--- src/rtl/tlb_request_arbiter_pkg.sv ---
// Shared TLB defines: page index and ASID types, the TLB command encoding,
// and a small helper that separates maintenance commands from lookups.
package tlb_request_arbiter_pkg;

    localparam int PAGE_INDEX_WIDTH = 20;
    localparam int ASID_WIDTH       = 8;

    typedef logic [PAGE_INDEX_WIDTH-1:0] page_index_t;
    typedef logic [ASID_WIDTH-1:0]       asid_t;

    typedef enum logic [1:0] {
        LOOKUP         = 2'd0,
        UPDATE         = 2'd1,
        INVALIDATE     = 2'd2,
        INVALIDATE_ALL = 2'd3
    } tlb_cmd_t;

    function automatic logic is_maintenance(input tlb_cmd_t cmd);
        return cmd != LOOKUP;
    endfunction

endpackage

--- src/rtl/tlb_request_arbiter_if.sv ---
// Requester-side bus of the TLB arbiter: one valid/ready handshake plus a
// command payload per requester port.
interface tlb_request_arbiter_if #(
    parameter int NUM_REQUESTERS = 4
);
    import tlb_request_arbiter_pkg::*;

    logic [NUM_REQUESTERS-1:0] req_valid;
    logic [NUM_REQUESTERS-1:0] req_ready;
    tlb_cmd_t                  req_cmd        [NUM_REQUESTERS];
    page_index_t               req_vpage_idx  [NUM_REQUESTERS];
    asid_t                     req_asid       [NUM_REQUESTERS];
    page_index_t               req_ppage_idx  [NUM_REQUESTERS];
    logic [NUM_REQUESTERS-1:0] req_present;
    logic [NUM_REQUESTERS-1:0] req_exe_writable;
    logic [NUM_REQUESTERS-1:0] req_supervisor;
    logic [NUM_REQUESTERS-1:0] req_global;

    modport master (
        output req_valid, req_cmd, req_vpage_idx, req_asid, req_ppage_idx,
               req_present, req_exe_writable, req_supervisor, req_global,
        input  req_ready
    );

    modport slave (
        input  req_valid, req_cmd, req_vpage_idx, req_asid, req_ppage_idx,
               req_present, req_exe_writable, req_supervisor, req_global,
        output req_ready
    );

endinterface

--- src/rtl/tlb_request_arbiter_rr_arbiter.sv ---
// Round-robin arbiter: one-hot grant searched from a rotating pointer that
// moves just past the winner whenever the grant is taken.
module rr_arbiter #(
    parameter  int WIDTH     = 4,
    localparam int IDX_WIDTH = (WIDTH > 1) ? $clog2(WIDTH) : 1
) (
    input  logic                 clk,
    input  logic                 reset,
    input  logic [WIDTH-1:0]     req,
    input  logic                 advance,
    output logic [WIDTH-1:0]     grant,
    output logic [IDX_WIDTH-1:0] grant_idx
);

    logic [IDX_WIDTH-1:0] ptr;

    always_comb begin
        int                   idx;
        logic [IDX_WIDTH-1:0] idx_sel;
        logic                 found;
        grant     = '0;
        grant_idx = '0;
        found     = 1'b0;
        idx       = 0;
        idx_sel   = '0;
        for (int off = 0; off < WIDTH; off++) begin
            idx = int'(ptr) + off;
            if (idx >= WIDTH) begin
                idx = idx - WIDTH;
            end
            idx_sel = IDX_WIDTH'(idx);
            if (!found && req[idx_sel]) begin
                grant[idx_sel] = 1'b1;
                grant_idx      = idx_sel;
                found          = 1'b1;
            end
        end
    end

    // The pointer only moves on a taken grant, so an idle class keeps its turn.
    always_ff @(posedge clk or posedge reset) begin
        if (reset) begin
            ptr <= '0;
        end else if (advance) begin
            if (grant_idx == IDX_WIDTH'(WIDTH - 1)) begin
                ptr <= '0;
            end else begin
                ptr <= grant_idx + IDX_WIDTH'(1);
            end
        end
    end

endmodule

--- src/rtl/tlb_request_arbiter.sv ---
// Arbitrates TLB commands from several requesters: maintenance beats lookups
// unless lookups have starved, and one completion is returned per grant.
module tlb_request_arbiter
    import tlb_request_arbiter_pkg::*;
#(
    parameter  int NUM_REQUESTERS = 4,
    parameter  int STARVE_LIMIT   = 8,
    localparam int ID_WIDTH       = $clog2(NUM_REQUESTERS),
    localparam int COUNT_WIDTH    = $clog2(STARVE_LIMIT + 1)
) (
    input  logic                    clk,
    input  logic                    reset,
    tlb_request_arbiter_if.slave    req_bus,

    output logic                    tlb_lookup_en,
    output logic                    tlb_update_en,
    output logic                    tlb_invalidate_en,
    output logic                    tlb_invalidate_all_en,
    output page_index_t             tlb_request_vpage_idx,
    output asid_t                   tlb_request_asid,
    output page_index_t             tlb_update_ppage_idx,
    output logic                    tlb_update_present,
    output logic                    tlb_update_exe_writable,
    output logic                    tlb_update_supervisor,
    output logic                    tlb_update_global,

    input  page_index_t             tlb_lookup_ppage_idx,
    input  logic                    tlb_lookup_hit,
    input  logic                    tlb_lookup_present,
    input  logic                    tlb_lookup_exe_writable,
    input  logic                    tlb_lookup_supervisor,

    output logic                    resp_valid,
    output logic [ID_WIDTH-1:0]     resp_id,
    output tlb_cmd_t                resp_cmd,
    output logic                    resp_hit,
    output page_index_t             resp_ppage_idx,
    output logic                    resp_present,
    output logic                    resp_exe_writable,
    output logic                    resp_supervisor
);

    logic [NUM_REQUESTERS-1:0] lookup_req;
    logic [NUM_REQUESTERS-1:0] maint_req;
    logic [NUM_REQUESTERS-1:0] lookup_grant;
    logic [NUM_REQUESTERS-1:0] maint_grant;
    logic [ID_WIDTH-1:0]       lookup_idx;
    logic [ID_WIDTH-1:0]       maint_idx;
    logic [ID_WIDTH-1:0]       grant_idx;
    logic                      lookup_sel;
    logic                      maint_sel;
    logic                      any_grant;
    logic                      starve_flag;
    logic                      resp_is_lookup;
    logic [COUNT_WIDTH-1:0]    starve_count;
    tlb_cmd_t                  grant_cmd;

    always_comb begin
        lookup_req = '0;
        maint_req  = '0;
        for (int i = 0; i < NUM_REQUESTERS; i++) begin
            lookup_req[i] = req_bus.req_valid[i] && !is_maintenance(req_bus.req_cmd[i]);
            maint_req[i]  = req_bus.req_valid[i] &&  is_maintenance(req_bus.req_cmd[i]);
        end
    end

    assign starve_flag = (starve_count == COUNT_WIDTH'(STARVE_LIMIT));

    // Class choice; reset masks it so ready and the strobes drop immediately.
    always_comb begin
        lookup_sel = 1'b0;
        maint_sel  = 1'b0;
        if (!reset) begin
            if ((|lookup_req) && (starve_flag || !(|maint_req))) begin
                lookup_sel = 1'b1;
            end else if (|maint_req) begin
                maint_sel = 1'b1;
            end
        end
    end

    assign any_grant = lookup_sel || maint_sel;
    assign grant_idx = lookup_sel ? lookup_idx : maint_idx;

    always_comb begin
        req_bus.req_ready = '0;
        if (lookup_sel) begin
            req_bus.req_ready = lookup_grant;
        end else if (maint_sel) begin
            req_bus.req_ready = maint_grant;
        end
    end

    rr_arbiter #(.WIDTH(NUM_REQUESTERS)) u_lookup_arb (
        .clk       (clk),
        .reset     (reset),
        .req       (lookup_req),
        .advance   (lookup_sel),
        .grant     (lookup_grant),
        .grant_idx (lookup_idx)
    );

    rr_arbiter #(.WIDTH(NUM_REQUESTERS)) u_maint_arb (
        .clk       (clk),
        .reset     (reset),
        .req       (maint_req),
        .advance   (maint_sel),
        .grant     (maint_grant),
        .grant_idx (maint_idx)
    );

    // Command bus to the TLB is steered from the winner and zeroed when idle.
    always_comb begin
        grant_cmd               = req_bus.req_cmd[grant_idx];
        tlb_lookup_en           = any_grant && (grant_cmd == LOOKUP);
        tlb_update_en           = any_grant && (grant_cmd == UPDATE);
        tlb_invalidate_en       = any_grant && (grant_cmd == INVALIDATE);
        tlb_invalidate_all_en   = any_grant && (grant_cmd == INVALIDATE_ALL);
        tlb_request_vpage_idx   = '0;
        tlb_request_asid        = '0;
        tlb_update_ppage_idx    = '0;
        tlb_update_present      = 1'b0;
        tlb_update_exe_writable = 1'b0;
        tlb_update_supervisor   = 1'b0;
        tlb_update_global       = 1'b0;
        if (any_grant) begin
            tlb_request_vpage_idx   = req_bus.req_vpage_idx[grant_idx];
            tlb_request_asid        = req_bus.req_asid[grant_idx];
            tlb_update_ppage_idx    = req_bus.req_ppage_idx[grant_idx];
            tlb_update_present      = req_bus.req_present[grant_idx];
            tlb_update_exe_writable = req_bus.req_exe_writable[grant_idx];
            tlb_update_supervisor   = req_bus.req_supervisor[grant_idx];
            tlb_update_global       = req_bus.req_global[grant_idx];
        end
    end

    // Saturating count of lookup-pending cycles lost to maintenance traffic.
    always_ff @(posedge clk or posedge reset) begin
        if (reset) begin
            starve_count <= '0;
        end else if (lookup_sel) begin
            starve_count <= '0;
        end else if (|lookup_req) begin
            if (!starve_flag) begin
                starve_count <= starve_count + COUNT_WIDTH'(1);
            end
        end else begin
            starve_count <= '0;
        end
    end

    always_ff @(posedge clk or posedge reset) begin
        if (reset) begin
            resp_valid <= 1'b0;
            resp_id    <= '0;
            resp_cmd   <= LOOKUP;
        end else begin
            resp_valid <= any_grant;
            if (any_grant) begin
                resp_id  <= grant_idx;
                resp_cmd <= grant_cmd;
            end
        end
    end

    // The TLB result lines are only meaningful for a completing lookup.
    assign resp_is_lookup    = resp_valid && (resp_cmd == LOOKUP);
    assign resp_hit          = resp_is_lookup && tlb_lookup_hit;
    assign resp_ppage_idx    = resp_is_lookup ? tlb_lookup_ppage_idx : '0;
    assign resp_present      = resp_is_lookup && tlb_lookup_present;
    assign resp_exe_writable = resp_is_lookup && tlb_lookup_exe_writable;
    assign resp_supervisor   = resp_is_lookup && tlb_lookup_supervisor;

endmodule

--- src/flat_wrapper.sv ---
// flat-port wrapper written by rule: the top's interface ports become plain ports
module tlb_request_arbiter_flat import tlb_request_arbiter_pkg::*;
#(
    parameter  int NUM_REQUESTERS = 4,
    parameter  int STARVE_LIMIT   = 8,
    localparam int ID_WIDTH       = $clog2(NUM_REQUESTERS),
    localparam int COUNT_WIDTH    = $clog2(STARVE_LIMIT + 1)
)
  (clk, reset, tlb_lookup_en, tlb_update_en, tlb_invalidate_en, tlb_invalidate_all_en, tlb_request_vpage_idx, tlb_request_asid, tlb_update_ppage_idx, tlb_update_present, tlb_update_exe_writable, tlb_update_supervisor, tlb_update_global, tlb_lookup_ppage_idx, tlb_lookup_hit, tlb_lookup_present, tlb_lookup_exe_writable, tlb_lookup_supervisor, resp_valid, resp_id, resp_cmd, resp_hit, resp_ppage_idx, resp_present, resp_exe_writable, resp_supervisor, req_bus_req_valid, req_bus_req_cmd, req_bus_req_vpage_idx, req_bus_req_asid, req_bus_req_ppage_idx, req_bus_req_present, req_bus_req_exe_writable, req_bus_req_supervisor, req_bus_req_global, req_bus_req_ready);
  tlb_request_arbiter_if #(.NUM_REQUESTERS(NUM_REQUESTERS)) req_bus_i ();
  input  logic clk;
  input  logic reset;
  output logic tlb_lookup_en;
  output logic tlb_update_en;
  output logic tlb_invalidate_en;
  output logic tlb_invalidate_all_en;
  output page_index_t tlb_request_vpage_idx;
  output asid_t tlb_request_asid;
  output page_index_t tlb_update_ppage_idx;
  output logic tlb_update_present;
  output logic tlb_update_exe_writable;
  output logic tlb_update_supervisor;
  output logic tlb_update_global;
  input  page_index_t tlb_lookup_ppage_idx;
  input  logic tlb_lookup_hit;
  input  logic tlb_lookup_present;
  input  logic tlb_lookup_exe_writable;
  input  logic tlb_lookup_supervisor;
  output logic resp_valid;
  output logic [ID_WIDTH-1:0] resp_id;
  output tlb_cmd_t resp_cmd;
  output logic resp_hit;
  output page_index_t resp_ppage_idx;
  output logic resp_present;
  output logic resp_exe_writable;
  output logic resp_supervisor;
  input wire logic [$bits(req_bus_i.req_valid)-1:0] req_bus_req_valid;
  input wire logic [$bits(req_bus_i.req_cmd)-1:0] req_bus_req_cmd;
  input wire logic [$bits(req_bus_i.req_vpage_idx)-1:0] req_bus_req_vpage_idx;
  input wire logic [$bits(req_bus_i.req_asid)-1:0] req_bus_req_asid;
  input wire logic [$bits(req_bus_i.req_ppage_idx)-1:0] req_bus_req_ppage_idx;
  input wire logic [$bits(req_bus_i.req_present)-1:0] req_bus_req_present;
  input wire logic [$bits(req_bus_i.req_exe_writable)-1:0] req_bus_req_exe_writable;
  input wire logic [$bits(req_bus_i.req_supervisor)-1:0] req_bus_req_supervisor;
  input wire logic [$bits(req_bus_i.req_global)-1:0] req_bus_req_global;
  output wire logic [$bits(req_bus_i.req_ready)-1:0] req_bus_req_ready;
  assign req_bus_i.req_valid = req_bus_req_valid;
  assign req_bus_i.req_cmd = {>>{req_bus_req_cmd}};
  assign req_bus_i.req_vpage_idx = {>>{req_bus_req_vpage_idx}};
  assign req_bus_i.req_asid = {>>{req_bus_req_asid}};
  assign req_bus_i.req_ppage_idx = {>>{req_bus_req_ppage_idx}};
  assign req_bus_i.req_present = req_bus_req_present;
  assign req_bus_i.req_exe_writable = req_bus_req_exe_writable;
  assign req_bus_i.req_supervisor = req_bus_req_supervisor;
  assign req_bus_i.req_global = req_bus_req_global;
  assign req_bus_req_ready = req_bus_i.req_ready;
  tlb_request_arbiter #(.NUM_REQUESTERS(NUM_REQUESTERS), .STARVE_LIMIT(STARVE_LIMIT)) u_core (.clk(clk), .reset(reset), .req_bus(req_bus_i), .tlb_lookup_en(tlb_lookup_en), .tlb_update_en(tlb_update_en), .tlb_invalidate_en(tlb_invalidate_en), .tlb_invalidate_all_en(tlb_invalidate_all_en), .tlb_request_vpage_idx(tlb_request_vpage_idx), .tlb_request_asid(tlb_request_asid), .tlb_update_ppage_idx(tlb_update_ppage_idx), .tlb_update_present(tlb_update_present), .tlb_update_exe_writable(tlb_update_exe_writable), .tlb_update_supervisor(tlb_update_supervisor), .tlb_update_global(tlb_update_global), .tlb_lookup_ppage_idx(tlb_lookup_ppage_idx), .tlb_lookup_hit(tlb_lookup_hit), .tlb_lookup_present(tlb_lookup_present), .tlb_lookup_exe_writable(tlb_lookup_exe_writable), .tlb_lookup_supervisor(tlb_lookup_supervisor), .resp_valid(resp_valid), .resp_id(resp_id), .resp_cmd(resp_cmd), .resp_hit(resp_hit), .resp_ppage_idx(resp_ppage_idx), .resp_present(resp_present), .resp_exe_writable(resp_exe_writable), .resp_supervisor(resp_supervisor));
endmodule
--- config.mk ---
export PLATFORM = asap7
export DESIGN_NAME = tlb_request_arbiter_flat
export DESIGN_NICKNAME = d
export VERILOG_FILES = /design/src/rtl/tlb_request_arbiter_pkg.sv /design/src/rtl/tlb_request_arbiter_if.sv /design/src/rtl/tlb_request_arbiter_rr_arbiter.sv /design/src/rtl/tlb_request_arbiter.sv /design/src/flat_wrapper.sv
export SDC_FILE = /design/constraint.sdc
export NUM_CORES = 1
export LEC_CHECK = 0
export CORE_MARGIN = 3
export CORE_UTILIZATION = 30
export CORNER = WC
export CTS_CLUSTER_SIZE = 28
export DETAILED_ROUTE_END_ITERATION = 16
export DONT_BUFFER_PORTS = 1
export PLACE_DENSITY = 0.56
export REMOVE_ABC_BUFFERS = 1
export SYNTH_ARGS = -nofsm -noshare
export SYNTH_HDL_FRONTEND = slang
export SYNTH_SLANG_ARGS = --single-unit
--- constraint.sdc ---
# times in ps, capacitances in fF
create_clock -name clk -period 828 [get_ports clk]
set_input_delay 124.2 -clock clk [delete_from_list [all_inputs] [get_ports clk]]
set_output_delay 124.2 -clock clk [all_outputs]
set_load 0.5 [all_outputs]
[Word level (Yosys, flattened, before mapping)]
Index checks and enable logic that the tools add are counted.
Word-level totals
  bits in registers: 13
  input bits: 246
  output and inout bits: 89
  word-level logic and storage cells: 219
Cells by class
  add/sub/neg operators: 17
  magnitude comparators: 26
  equality and inequality tests: 7
  muxes and demuxes: 103
  bitwise logic cells: 7
  reduce and logical (&&, ||, !) cells: 53
Operator list (count)
  $mux W20: 7
  $bmux W20 S2: 2
  $mux W4: 13
  $mux W2: 21
  $mux W1: 35
  $logic_and A1 B1 Y1: 32
  $lt A2 B3 Y1 const B: 9
  $bmux W1 S2: 12
  $mux W8: 3
  $or A4 B4 Y4: 6
  $ge A3 B3 Y1 const B: 7
  $bmux W8 S2: 1
  $demux W1 S2: 8
  $ge A2 B1 Y1 const B: 8
  $sub A2 B1 Y2 const B: 8
  $add A2 B2 Y3 const B: 4
  $logic_not A1 Y1: 11
  $eq A2 B2 Y1 const B: 4
  $reduce_bool A2 Y1: 4
  $reduce_or A4 Y1: 2
  $add A2 B1 Y3 const B: 2
  $ge A2 B3 Y1 const B: 2
  $add A2 B1 Y2 const B: 2
  $add A4 B1 Y4 const B: 1
  other kinds (7): 9

[Logic depth before layout (Yosys ltp)]
Gate-level depths: netlist of the first run.
  depth after elaboration: 22
  depth in mapped cells: 12
  depth with buffers taken out: 8

[Hierarchy]
A second synthesis of the first run with hierarchy kept.
Second synthesis, totals
  cell total of the unflattened synthesis: 486
  area total of the unflattened synthesis: 50.024 um^2
By module, submodules not included
  tlb_request_arbiter: instances 1, cells an instance 420, area each 42.501 um^2, seq. area each 3.412 um^2
  rr_arbiter: instances 2, cells an instance 33, area each 3.762 um^2, seq. area each 0.758 um^2

[Least setup slack after synthesis of the first run]
No wires, ideal clock.
  kind: input port to output port
  start: in req_bus_req_valid[2]
  end: out tlb_update_global
  data arrival time: 615.2 ps
  setup slack: 88.6 ps
  stages: 12
  cell sequence: BUFx3 OA21x2 OR4x1 AO221x2 BUFx6f AND2x4 BUFx12f BUFx12f OA21x2 OR3x1 OA211x2 BUFx3
Between the ends
  cells in the longest elaborated chain, start to end: 17
  elaborated cells between the ends (all ways): 59
RTL lines
  from (decl): line flat_wrapper.sv:37  | input wire logic [$bits(req_bus_i.req_valid)-1:0] req_bus_req_valid;
  $logic_and A1 B1 Y1 (on tied branches): line tlb_request_arbiter.sv:63, tlb_request_arbiter.sv:62
  $bmux W1 S2: line tlb_request_arbiter_rr_arbiter.sv:32  | if (!found && req[idx_sel]) begin
  $mux W1 (not written as such): line tlb_request_arbiter_rr_arbiter.sv:32
  $mux W1: line tlb_request_arbiter_rr_arbiter.sv:32
  $logic_not A1 Y1: line tlb_request_arbiter_rr_arbiter.sv:32
  $logic_and A1 B1 Y1: line tlb_request_arbiter_rr_arbiter.sv:32
  $mux W1: line tlb_request_arbiter_rr_arbiter.sv:32
  $logic_not A1 Y1: line tlb_request_arbiter_rr_arbiter.sv:32
  $logic_and A1 B1 Y1: line tlb_request_arbiter_rr_arbiter.sv:32
  $mux W1: line tlb_request_arbiter_rr_arbiter.sv:32
  $logic_not A1 Y1: line tlb_request_arbiter_rr_arbiter.sv:32
  $logic_and A1 B1 Y1: line tlb_request_arbiter_rr_arbiter.sv:32
  $mux W2: line tlb_request_arbiter_rr_arbiter.sv:32
  $mux W2: line tlb_request_arbiter.sv:83  | assign grant_idx = lookup_sel ? lookup_idx : maint_idx;
  $bmux W1 S2: line tlb_request_arbiter.sv:133  | tlb_update_global = req_bus.req_global[grant_idx];
  $mux W1 (not written as such): line tlb_request_arbiter.sv:133
  $mux W1 (*): line tlb_request_arbiter.sv:126  | if (any_grant) begin
  to (decl): line flat_wrapper.sv:23  | output logic tlb_update_global;
Every way passes the cells marked *; elsewhere a longest branch is shown, timed or not. The select of a mux whose other input is x is not followed.

[Worst setup path in the final report of the first run]
  start: reg u_core.starve_count[0]
  end: out tlb_request_vpage_idx[0]
Between the ends
  cells in the longest elaborated chain, start to end: 11
  elaborated cells between the ends (all ways): 14
RTL lines
  from (decl): line tlb_request_arbiter.sv:55  | logic [COUNT_WIDTH-1:0] starve_count;
  from (signal assigned): line tlb_request_arbiter.sv:145  | starve_count <= starve_count + COUNT_WIDTH'(1);
  $eq A4 B4 Y1 (*): line tlb_request_arbiter.sv:67  | assign starve_flag = (starve_count == COUNT_WIDTH'(STARVE_LIMIT));
  $logic_or A1 B1 Y1 (*): line tlb_request_arbiter.sv:74  | if ((|lookup_req) && (starve_flag || !(|maint_req))) begin
  $logic_and A1 B1 Y1 (*): line tlb_request_arbiter.sv:74
  $mux W1: line tlb_request_arbiter.sv:74
  $mux W1: line tlb_request_arbiter.sv:73  | if (!reset) begin
  $mux W2: line tlb_request_arbiter.sv:83
  $not A2 Y3 (not written as such): line tlb_request_arbiter.sv:127  | tlb_request_vpage_idx = req_bus.req_vpage_idx[grant_idx];
  $bmux W20 S2: line tlb_request_arbiter.sv:127
  $mux W20 (not written as such) (2 in a row): line tlb_request_arbiter.sv:127
  $mux W20 (*): line tlb_request_arbiter.sv:126
  to (decl): line flat_wrapper.sv:17  | output page_index_t tlb_request_vpage_idx;
Marked as above.

==> results by group, run 1 <==
Outcome
  • Outcome: finished, final reports clean

Job
  • Max-Cap Viols: 0

Placement
  • Place WS: 53.9 ps
  • GPL Wtd Cong: 0.620
  • Dpl cells: 614
  • Placed inst area: 55.2 um^2
  • Port-buffer cells: 0
  • DP HPWL: 2320 um

Timing
  • Final min period: 808 ps
  • Slew @ Worst Pin: 212 ps
  • Setup TNS: 0 ps
  • Final hold violations: 0
  • WHS: 71.4 ps
  • Final setup vio count: 0
  • RSZ-0062 raised after global routing: no
  • Clock skew: 3.71 ps
  • Max-slew violation count: 0
  • Setup ws final: 20.0 ps
  • Crit share post-route: 97.6%
  • Peak Freq: 1.24 GHz
  • Max transition margin: 33.6%

Worst setup path
  • Cell mode on critical path: OR3x1
  • Cell family with most CP delay: simple AND/OR/NAND/NOR gates
  • Slowest cell on the critical path: DFFASRHQNx1
  • Worst EP required: 704 ps
  • Reg-to-reg setup timing slack: 252 ps
  • Worst Reg2Reg Path Length in Cells: 8
  • Type of origin of the critical path: flip-flop
  • Critical path arrival: 684 ps
  • Largest stage delay on the critical path: 105 ps
  • CP Depth: 8
  • CP startpoint: u_core.starve_count[0]
  • Critical path class: reg -> out
  • CP endpoint: tlb_request_vpage_idx[0]
  • CP Capture Type: output port
  • Crit path cell chain: INVx1 > OR4x1 > AO221x2 > OR3x1 > BUFx2 > AND3x1 > OR3x1 > OA211x2
  • Worst r2r src: u_core.u_lookup_arb.ptr[1]
  • Max FO, Critical Path: 41
  • Worst r2r dst: u_core.resp_cmd[1]
  • Buf/Inv on CP: 2

Global routing
  • Largest net degree at the start of global routing: 69
  • First-pass GRT wire length: 3690 um
  • Overall Global Routing Usage: 7.39%
  • Total grt overflow: 0
  • Vias in the first global route: 5273

Clock network
  • CTS tree: done
  • Clock buffers created by TritonCTS: 3
  • Cts hold-fix bufs: 0
  • Post-CTS setup buffers: 0
  • Clock transition at the registers of the reported paths: 27 ps
  • # clock sinks: 13
  • CTS HTree Levels: 1
  • Worst-skew pair later-pin latency: 70 ps
  • Clock Tree Root: BUFx4
  • Bufs on Longest Clock Path: 2
  • # resized after CTS: 0

Yosys
  • Yosys Warn Count: 1
  • Syn Area/Cell: 0.101 um^2
  • Share of flip-flops with an asynchronous set or reset: 100%
  • Synth cell types: 38
  • Syn Inst Count: 606
  • Register area share after synthesis: 8.06%
  • Ys flop type: DFFASRHQNx1
  • Synth Cell Area: 61.1 um^2
  • Register bit total from synthesis: 13

Final layout
  • Share of cells above drive strength 1: 35.3%
  • Finished Cell Area: 55.6 um^2
  • Synth-to-Final Area Change: -9.04%
  • # nets final: 763
  • Inserted Diodes: 0
  • Finished Layout Cells: 618
  • Layout Utilization: 28.4%

Power and ir drop
  • PD cells: 3000 nW/um^2
  • Pwr Total: 167 uW
  • VDD IR max: 772 uV
  • Leakage power: 612 nW

Floorplanning
  • CORE AREA: 196 um^2
  • DIE HEIGHT: 20.3 um
  • # rows: 51
  • Die area: 411 um^2
  • Die W: 20.3 um
  • Io pins: 335
  • Initial Utilization: 31.2%

Route
  • Pre-antenna DRT Iters: 4
  • 1st-iter DRT viols: 299
  • Via/cell ratio: 9.16
  • DRT Wirelength: 2720 um
  • WL/cell: 4.40 um
  • Antenna Nets Post-Route: 0
  • Post-route DRC: 0
  • Vias: 5661

Min path
  • Min-delay worst type: in -> reg
[worst min-delay path by stage]
stage,start,to,slack (ps),cells after the start
detailed placement,u_core.resp_id[1],u_core.resp_id[1],91,1
CTS,req_bus_req_cmd[1],u_core.resp_cmd[1],70,2
global placement,u_core.resp_id[1],u_core.resp_id[1],87,1
global route,req_bus_req_cmd[0],u_core.resp_cmd[0],72,2
finish,req_bus_req_cmd[1],u_core.resp_cmd[1],71,2
floorplan,u_core.resp_id[1],u_core.resp_id[1],82,1
[placed cells by master, fill, tap and decap left out, types with 2 or more instances in the layout]
cell	count
AND2x2	30
DFFASRHQNx1	13
BUFx5	3
XNOR2x2	2
BUFx6f	2
BUFx3	3
OA211x2	55
BUFx4	3
OAI21x1	9
AND3x1	119
OR3x1	57
AOI22x1	3
AO32x1	7
AO22x1	4
AOI21x1	5
NOR2x1	5
BUFx2	8
OR4x1	2
NAND2x1	6
TIEHIx1	13
AOI221x1	4
OA21x2	63
AO21x1	63
INVx1	19
OR2x2	4
[synth_stat cells, drive strengths merged, types with 2 or more instances]
master	instances	share of area [%]
AND2	31	4.5
AND3	119	17
AO21	63	9.0
AO22	4	0.86
AO32	7	1.3
AOI21	5	0.95
AOI22	3	0.72
AOI221	4	1.3
BUF	121	18
DFFASRHQN	13	8.1
INV	21	1.6
NAND2	7	1.1
NOR2	5	0.72
OA21	63	11
OA211	55	10
OAI21	9	1.7
OR2	4	0.57
OR3	57	8.2
OR4	2	0.33
XNOR2	2	0.52
[cells by family after synthesis]
kind of cell	share of synthesized area, %
flip-flops	8.06
XOR/XNOR	0.787
other	0.0716
AO/OA/AOI/OAI	38.7
buffers and inverters	19.3
AND/OR/NAND/NOR	33.1
[metal layers]
layer	wire [um]	global-route usage, %
M2	660	11.6
M4	803	10.4
M5	269	4.11
M6	0	0
M7	0	0
M3	983	11.4
[area by class of cell]
type / instances / area, um^2
Fill cell: 862 / 140
Multi-Input combinational cell: 450 / 44.4
Sequential cell: 13 / 4.93
Tap cell: 102 / 2.97
Timing Repair Buffer: 15 / 1.41
Inverter: 21 / 0.962
Tie cell: 13 / 0.569
Clock buffer: 4 / 0.379
[where the power goes]
group	internal [mW]	switching (mW)
Clock	0.00600	0.00469
Sequential	0.0169	0.00375
Combinational	0.0708	0.0640
[registers in the layout, summed over array words and instances, names as in the netlist]
name                     flops
u_core.resp_id               2
u_core.u_lookup_arb.ptr      2
u_core.u_maint_arb.ptr       2
u_core.resp_cmd              2
u_core.resp_valid            1
u_core.starve_count          4
Power figures use the tool's default switching activity.
==> run 2: changes to the inputs <==
--- a/config.mk
+++ b/config.mk
@@ -5,7 +5,7 @@
 export SDC_FILE = /design/constraint.sdc
 export NUM_CORES = 1
 export LEC_CHECK = 0
-export CORE_MARGIN = 3
+export CORE_MARGIN = 1
 export CORE_UTILIZATION = 30
 export CORNER = WC
 export CTS_CLUSTER_SIZE = 28
==> results by group, run 2 (synthesis results as in run 1) <==
Timing
  • Peak Freq: 1.25 GHz
  • Final setup vio count: 0
  • Clock skew: 3.20 ps
  • WHS: 71.7 ps
  • Max transition margin: 38.1%
  • Final hold violations: 0
  • Slew @ Worst Pin: 198 ps
  • RSZ-0062 raised after global routing: no
  • Final min period: 803 ps
  • Setup TNS: 0 ps
  • Max-slew violation count: 0
  • Crit share post-route: 96.9%

Clock network
  • Post-CTS setup buffers: 0
  • Bufs on Longest Clock Path: 2
  • Worst-skew pair later-pin latency: 69 ps
  • CTS HTree Levels: 1
  • CTS tree: done
  • Clock transition at the registers of the reported paths: 26 ps
  • Cts hold-fix bufs: 0
  • Clock Tree Root: BUFx4
  • Clock buffers created by TritonCTS: 3
  • # resized after CTS: 0
  • # clock sinks: 13

Final layout
  • Commonest non-fill, non-tap cells in the layout: AND3x1 (119), OA21x2 (63), AO21x1 (63)
  • Most flop-heavy register: u_core.starve_count
  • Synth-to-Final Area Change: -8.66%
  • Inserted Diodes: 0
  • Share of cells above drive strength 1: 35.5%
  • Finished Layout Cells: 622
  • Commonest non-fill, non-tap cell in the layout: AND3x1
  • Finished Cell Area: 55.8 um^2
  • Max reg flops: 4
  • # nets final: 765

Floorplanning
  • DIE HEIGHT: 16.3 um
  • Die area: 265 um^2
  • # rows: 52
  • Initial Utilization: 30.6%
  • CORE AREA: 199 um^2
  • Die W: 16.3 um
  • Io pins: 335

Global routing
  • Vias in the first global route: 4991
  • Total grt overflow: 0
  • Overall Global Routing Usage: 8.42%
  • Most Used Layer, Global Route: M2
  • M2 track demand over resource: 16.1%
  • M4 Use GR: 6.29%
  • First-pass GRT wire length: 2840 um
  • Largest net degree at the start of global routing: 57
  • Routing usage on M3: 15.5%

Placement
  • GPL Wtd Cong: 0.622
  • Placed inst area: 55.4 um^2
  • DP HPWL: 1620 um
  • Port-buffer cells: 0
  • Dpl cells: 618

Worst setup path
  • Critical path arrival: 678 ps
  • Reg-to-reg setup timing slack: 248 ps
  • CP startpoint: u_core.u_maint_arb.ptr[1]
  • Worst r2r dst: u_core.resp_cmd[0]
  • Critical path class: reg -> out
  • Worst r2r src: u_core.starve_count[0]
  • CP Capture Type: output port
  • Worst EP required: 704 ps
  • Type of origin of the critical path: flip-flop
  • Max FO, Critical Path: 50
  • Worst Reg2Reg Path Length in Cells: 8

Outcome
  • Outcome: finished, final reports clean

Power and ir drop
  • Seq pwr share: 12.3%
  • VDD IR max: 876 uV
  • Leakage power: 619 nW
  • Clock Power Share: 6.3%
  • Internal: 93.5 uW
  • Logic pwr share: 81.4%
  • Sw Ratio: 43.0%
  • Net switching power of the design: 71.0 uW
  • PD cells: 2960 nW/um^2

Route
  • Antenna Nets Post-Route: 0
  • Vias: 5770
  • Post-route DRC: 0
  • Pre-antenna DRT Iters: 4
  • Via/cell ratio: 9.28
  • 1st-iter DRT viols: 106
  • DRT Wirelength: 2040 um
  • WL/cell: 3.28 um

Job
  • Max-Cap Viols: 0

Min path
  • Hold Path Depth: 2
  • Min-delay worst type: in -> reg
  • Worst Hold Path EP: u_core.resp_cmd[1]
  • Hold path startpoint: req_bus_req_cmd[1]
==> run 2: changes by cell type in the layout (fill, tap and decap cells not counted), sizes merged <==
cell	before	now
BUF	19	21
==> run 2: how the worst max path moves through the flow <==
stage / end / slack (ps) / depth (start not counted)
finish: tlb_request_asid[4] / 25 / 8
global route: tlb_request_asid[4] / 3 / 8
CTS: tlb_request_asid[4] / 33 / 8
detailed placement: tlb_request_asid[4] / 59 / 8
global placement: tlb_request_asid[4] / 63 / 8
floorplan: tlb_invalidate_en / -543 / 7
==> run 2: power by group through the flow <==
stage	registers (mW)	clock network, mW	logic (mW)
final	0.0204	0.0104	0.134
after global routing	0.0207	0.0112	0.140
after CTS	0.0204	0.0107	0.134
after detailed placement	0.0207	0	0.133
after global placement	0.0208	0	0.134
after floorplan	0.0200	0	0.118
==> run 2: area by class of cell <==
type	instances	area [um^2]
well taps	104	3.03
fillers	924	144
multi-input cells	450	44.4
clock buffers	4	0.379
flip-flops and latches	13	4.93
tie cells	13	0.569
inverters	21	0.962
repair buffers	17	1.59
==> run 2: through the flow <==
stage                     worst slack, ps  power [mW]  util (%)
final                                25.3       0.165      28.0
after global routing                 3.03       0.172      28.0
after CTS                            33.5       0.165      28.0
after detailed placement             59.4       0.154      27.8
after global placement               62.6       0.155      27.8
after floorplan                      -543       0.138         -
==> run 2: worst max-delay path: stages (launching register included) <==
cell and delay [ps]:
DFFASRHQNx1 111, INVx1 40, AO32x1 51, AOI211x1 81, NAND2x2 65, BUFx5 86
AND3x1 44, OR3x1 54, OA211x2 60
==> run 2: per-layer routing <==
metal / vias up / wire [um]
M1: 1983 / -
M2: 2800 / 595
M3: 793 / 870
M4: 192 / 410
M5: 2 / 165
M6: 0 / 0
M7: - / 0
==> run 3: changes to the inputs <==
==> constraint.sdc (replaced) <==
# times in ps, capacitances in fF
create_clock -name clk -period 828 [get_ports clk]
set_input_delay 124.2 -clock clk [delete_from_list [all_inputs] [get_ports clk]]
set_output_delay 124.2 -clock clk [all_outputs]
set_load 2 [all_outputs]
==> results by group, run 3 (synthesis results as in run 1) <==
Outcome
  • Outcome: finished, final reports clean

Power and ir drop
  • Clock Power Share: 6.3%
  • Internal: 94.3 uW
  • PD cells: 3170 nW/um^2
  • Leakage power: 617 nW
  • Seq pwr share: 11.6%
  • Net switching power of the design: 82.0 uW
  • VDD IR max: 743 uV
  • Logic pwr share: 82.1%
  • Sw Ratio: 46.3%

Final layout
  • Layout Utilization: 28.0%
  • Commonest non-fill, non-tap cell in the layout: AND3x1
  • Finished Layout Cells: 621
  • Share of cells above drive strength 1: 35.4%
  • # nets final: 764
  • Inserted Diodes: 0
  • Synth-to-Final Area Change: -8.64%
  • Fillers: 952
  • Max reg flops: 4
  • Commonest non-fill, non-tap cells in the layout: AND3x1 (119), OA21x2 (63), AO21x1 (63)
  • Most flop-heavy register: u_core.starve_count

Clock network
  • CTS HTree Levels: 1
  • Cts hold-fix bufs: 0
  • Worst-skew pair later-pin latency: 72 ps
  • CTS tree: done
  • Post-CTS setup buffers: 0
  • # resized after CTS: 0
  • Clock Tree Root: BUFx4
  • Clock buffers created by TritonCTS: 3
  • Clock transition at the registers of the reported paths: 25 ps
  • # clock sinks: 13
  • Bufs on Longest Clock Path: 2

Global routing
  • Total grt overflow: 0
  • Largest net degree at the start of global routing: 83
  • Vias in the first global route: 5100
  • First-pass GRT wire length: 2900 um
  • Overall Global Routing Usage: 8.58%

Route
  • Post-route DRC: 0
  • Pre-antenna DRT Iters: 4
  • DRT Wirelength: 2050 um
  • WL M2: 608 um
  • Via/cell ratio: 9.17
  • Vias: 5692
  • WL/cell: 3.30 um
  • Detail Route M3 WL: 877 um
  • M4 wire length: 401 um
  • 1st-iter DRT viols: 223
  • Antenna Nets Post-Route: 0

Placement
  • Place WS: 62.8 ps
  • DP HPWL: 1610 um
  • GPL Wtd Cong: 0.620
  • Port-buffer cells: 0
  • Dpl cells: 617

Timing
  • RSZ-0062 raised after global routing: no
  • Slew @ Worst Pin: 217 ps
  • Max-slew violation count: 0
  • Final hold violations: 0
  • Peak Freq: 1.23 GHz
  • Final setup vio count: 0
  • Crit share post-route: 98.1%
  • Max transition margin: 32.3%
  • WHS: 71.2 ps
  • Setup TNS: 0 ps
  • Final min period: 813 ps
  • Clock skew: 4.12 ps
  • Setup ws final: 15.4 ps

Min path
  • Hold path startpoint: req_bus_req_cmd[1]
  • Min-delay worst type: in -> reg
  • Worst Hold Path EP: u_core.resp_cmd[1]
  • Hold Path Depth: 2

Worst setup path
  • Buf/Inv on CP: 2
  • Worst r2r src: u_core.starve_count[0]
  • Largest stage delay on the critical path: 103 ps
  • Worst r2r dst: u_core.resp_cmd[0]
  • Cell family with most CP delay: simple AND/OR/NAND/NOR gates
  • Worst EP required: 704 ps
  • Slowest cell on the critical path: DFFASRHQNx1
  • Critical path class: reg -> out
  • Max FO, Critical Path: 82
  • Crit path cell chain: INVx1 > OR4x1 > AO221x2 > OR3x1 > BUFx6f > AND3x1 > OR3x1 > OA211x2
  • Worst Reg2Reg Path Length in Cells: 9
  • Reg-to-reg setup timing slack: 233 ps
  • Critical path arrival: 688 ps
  • CP Capture Type: output port
  • Cell mode on critical path: OR3x1
  • Type of origin of the critical path: flip-flop

Floorplanning
  • Die area: 265 um^2
  • Io pins: 335
  • # rows: 52
  • Die W: 16.3 um
  • DIE HEIGHT: 16.3 um
  • CORE AREA: 199 um^2
  • Initial Utilization: 30.6%

Job
  • Max-Cap Viols: 0
[run 3: worst max path at each step]
stage                                 from  cells past startpoint                  endpoint
floorplan               req_bus_req_cmd[7]                      7         tlb_invalidate_en
detailed placement      req_bus_req_cmd[7]                      9  tlb_update_ppage_idx[16]
CTS                 u_core.starve_count[0]                      9  tlb_update_ppage_idx[16]
finish              u_core.starve_count[0]                      8       tlb_request_asid[4]
global route        u_core.starve_count[0]                      9  tlb_update_ppage_idx[16]
global placement        req_bus_req_cmd[7]                      9  tlb_update_ppage_idx[16]
[run 3: layout make-up]
| type | count | area, um^2 | area share, % |
|---|---|---|---|
| clock buffers | 4 | 0.379 | 0.679 |
| inverters | 21 | 0.962 | 1.72 |
| multi-input cells | 450 | 44.4 | 79.4 |
| flip-flops and latches | 13 | 4.93 | 8.83 |
| well taps | 104 | 3.03 | 5.43 |
| tie cells | 13 | 0.569 | 1.02 |
| repair buffers | 16 | 1.60 | 2.87 |
[run 3: layer usage]
layer,share of wire [%],global-route usage (%),vias up
M7,0,0,-
M6,0,0,0
M5,8.0,3.85,2
M4,20,6.34,169
M3,43,15.8,678
M2,30,16.4,2862
M1,-,-,1981
[run 3: metrics by stage]
stage	cell area (um^2)	power, mW
after detailed placement	55.4	0.165
final	55.8	0.177
after floorplan	50.8	0.148
after global placement	55.4	0.165
after global routing	55.8	0.184
after CTS	55.8	0.176
[run 3: power by group through the flow]
stage | combinational (mW) | clock, mW | sequential (mW)
2_1_floorplan | 0.128 | 0 | 0.0200
3_3_place_gp | 0.145 | 0 | 0.0207
3_5_place_dp | 0.144 | 0 | 0.0208
4_1_cts | 0.145 | 0.0111 | 0.0205
5_1_grt | 0.151 | 0.0119 | 0.0208
6_report | 0.145 | 0.0112 | 0.0205
[run 3: worst reg2reg max path, delay by kind of cell (launching register included)]
kind                   cells  stage delay (ps)
AND/OR/NAND/NOR            3              157
buffers and inverters      3              157
AO/OA/AOI/OAI              3              149
flip-flops                 1              103
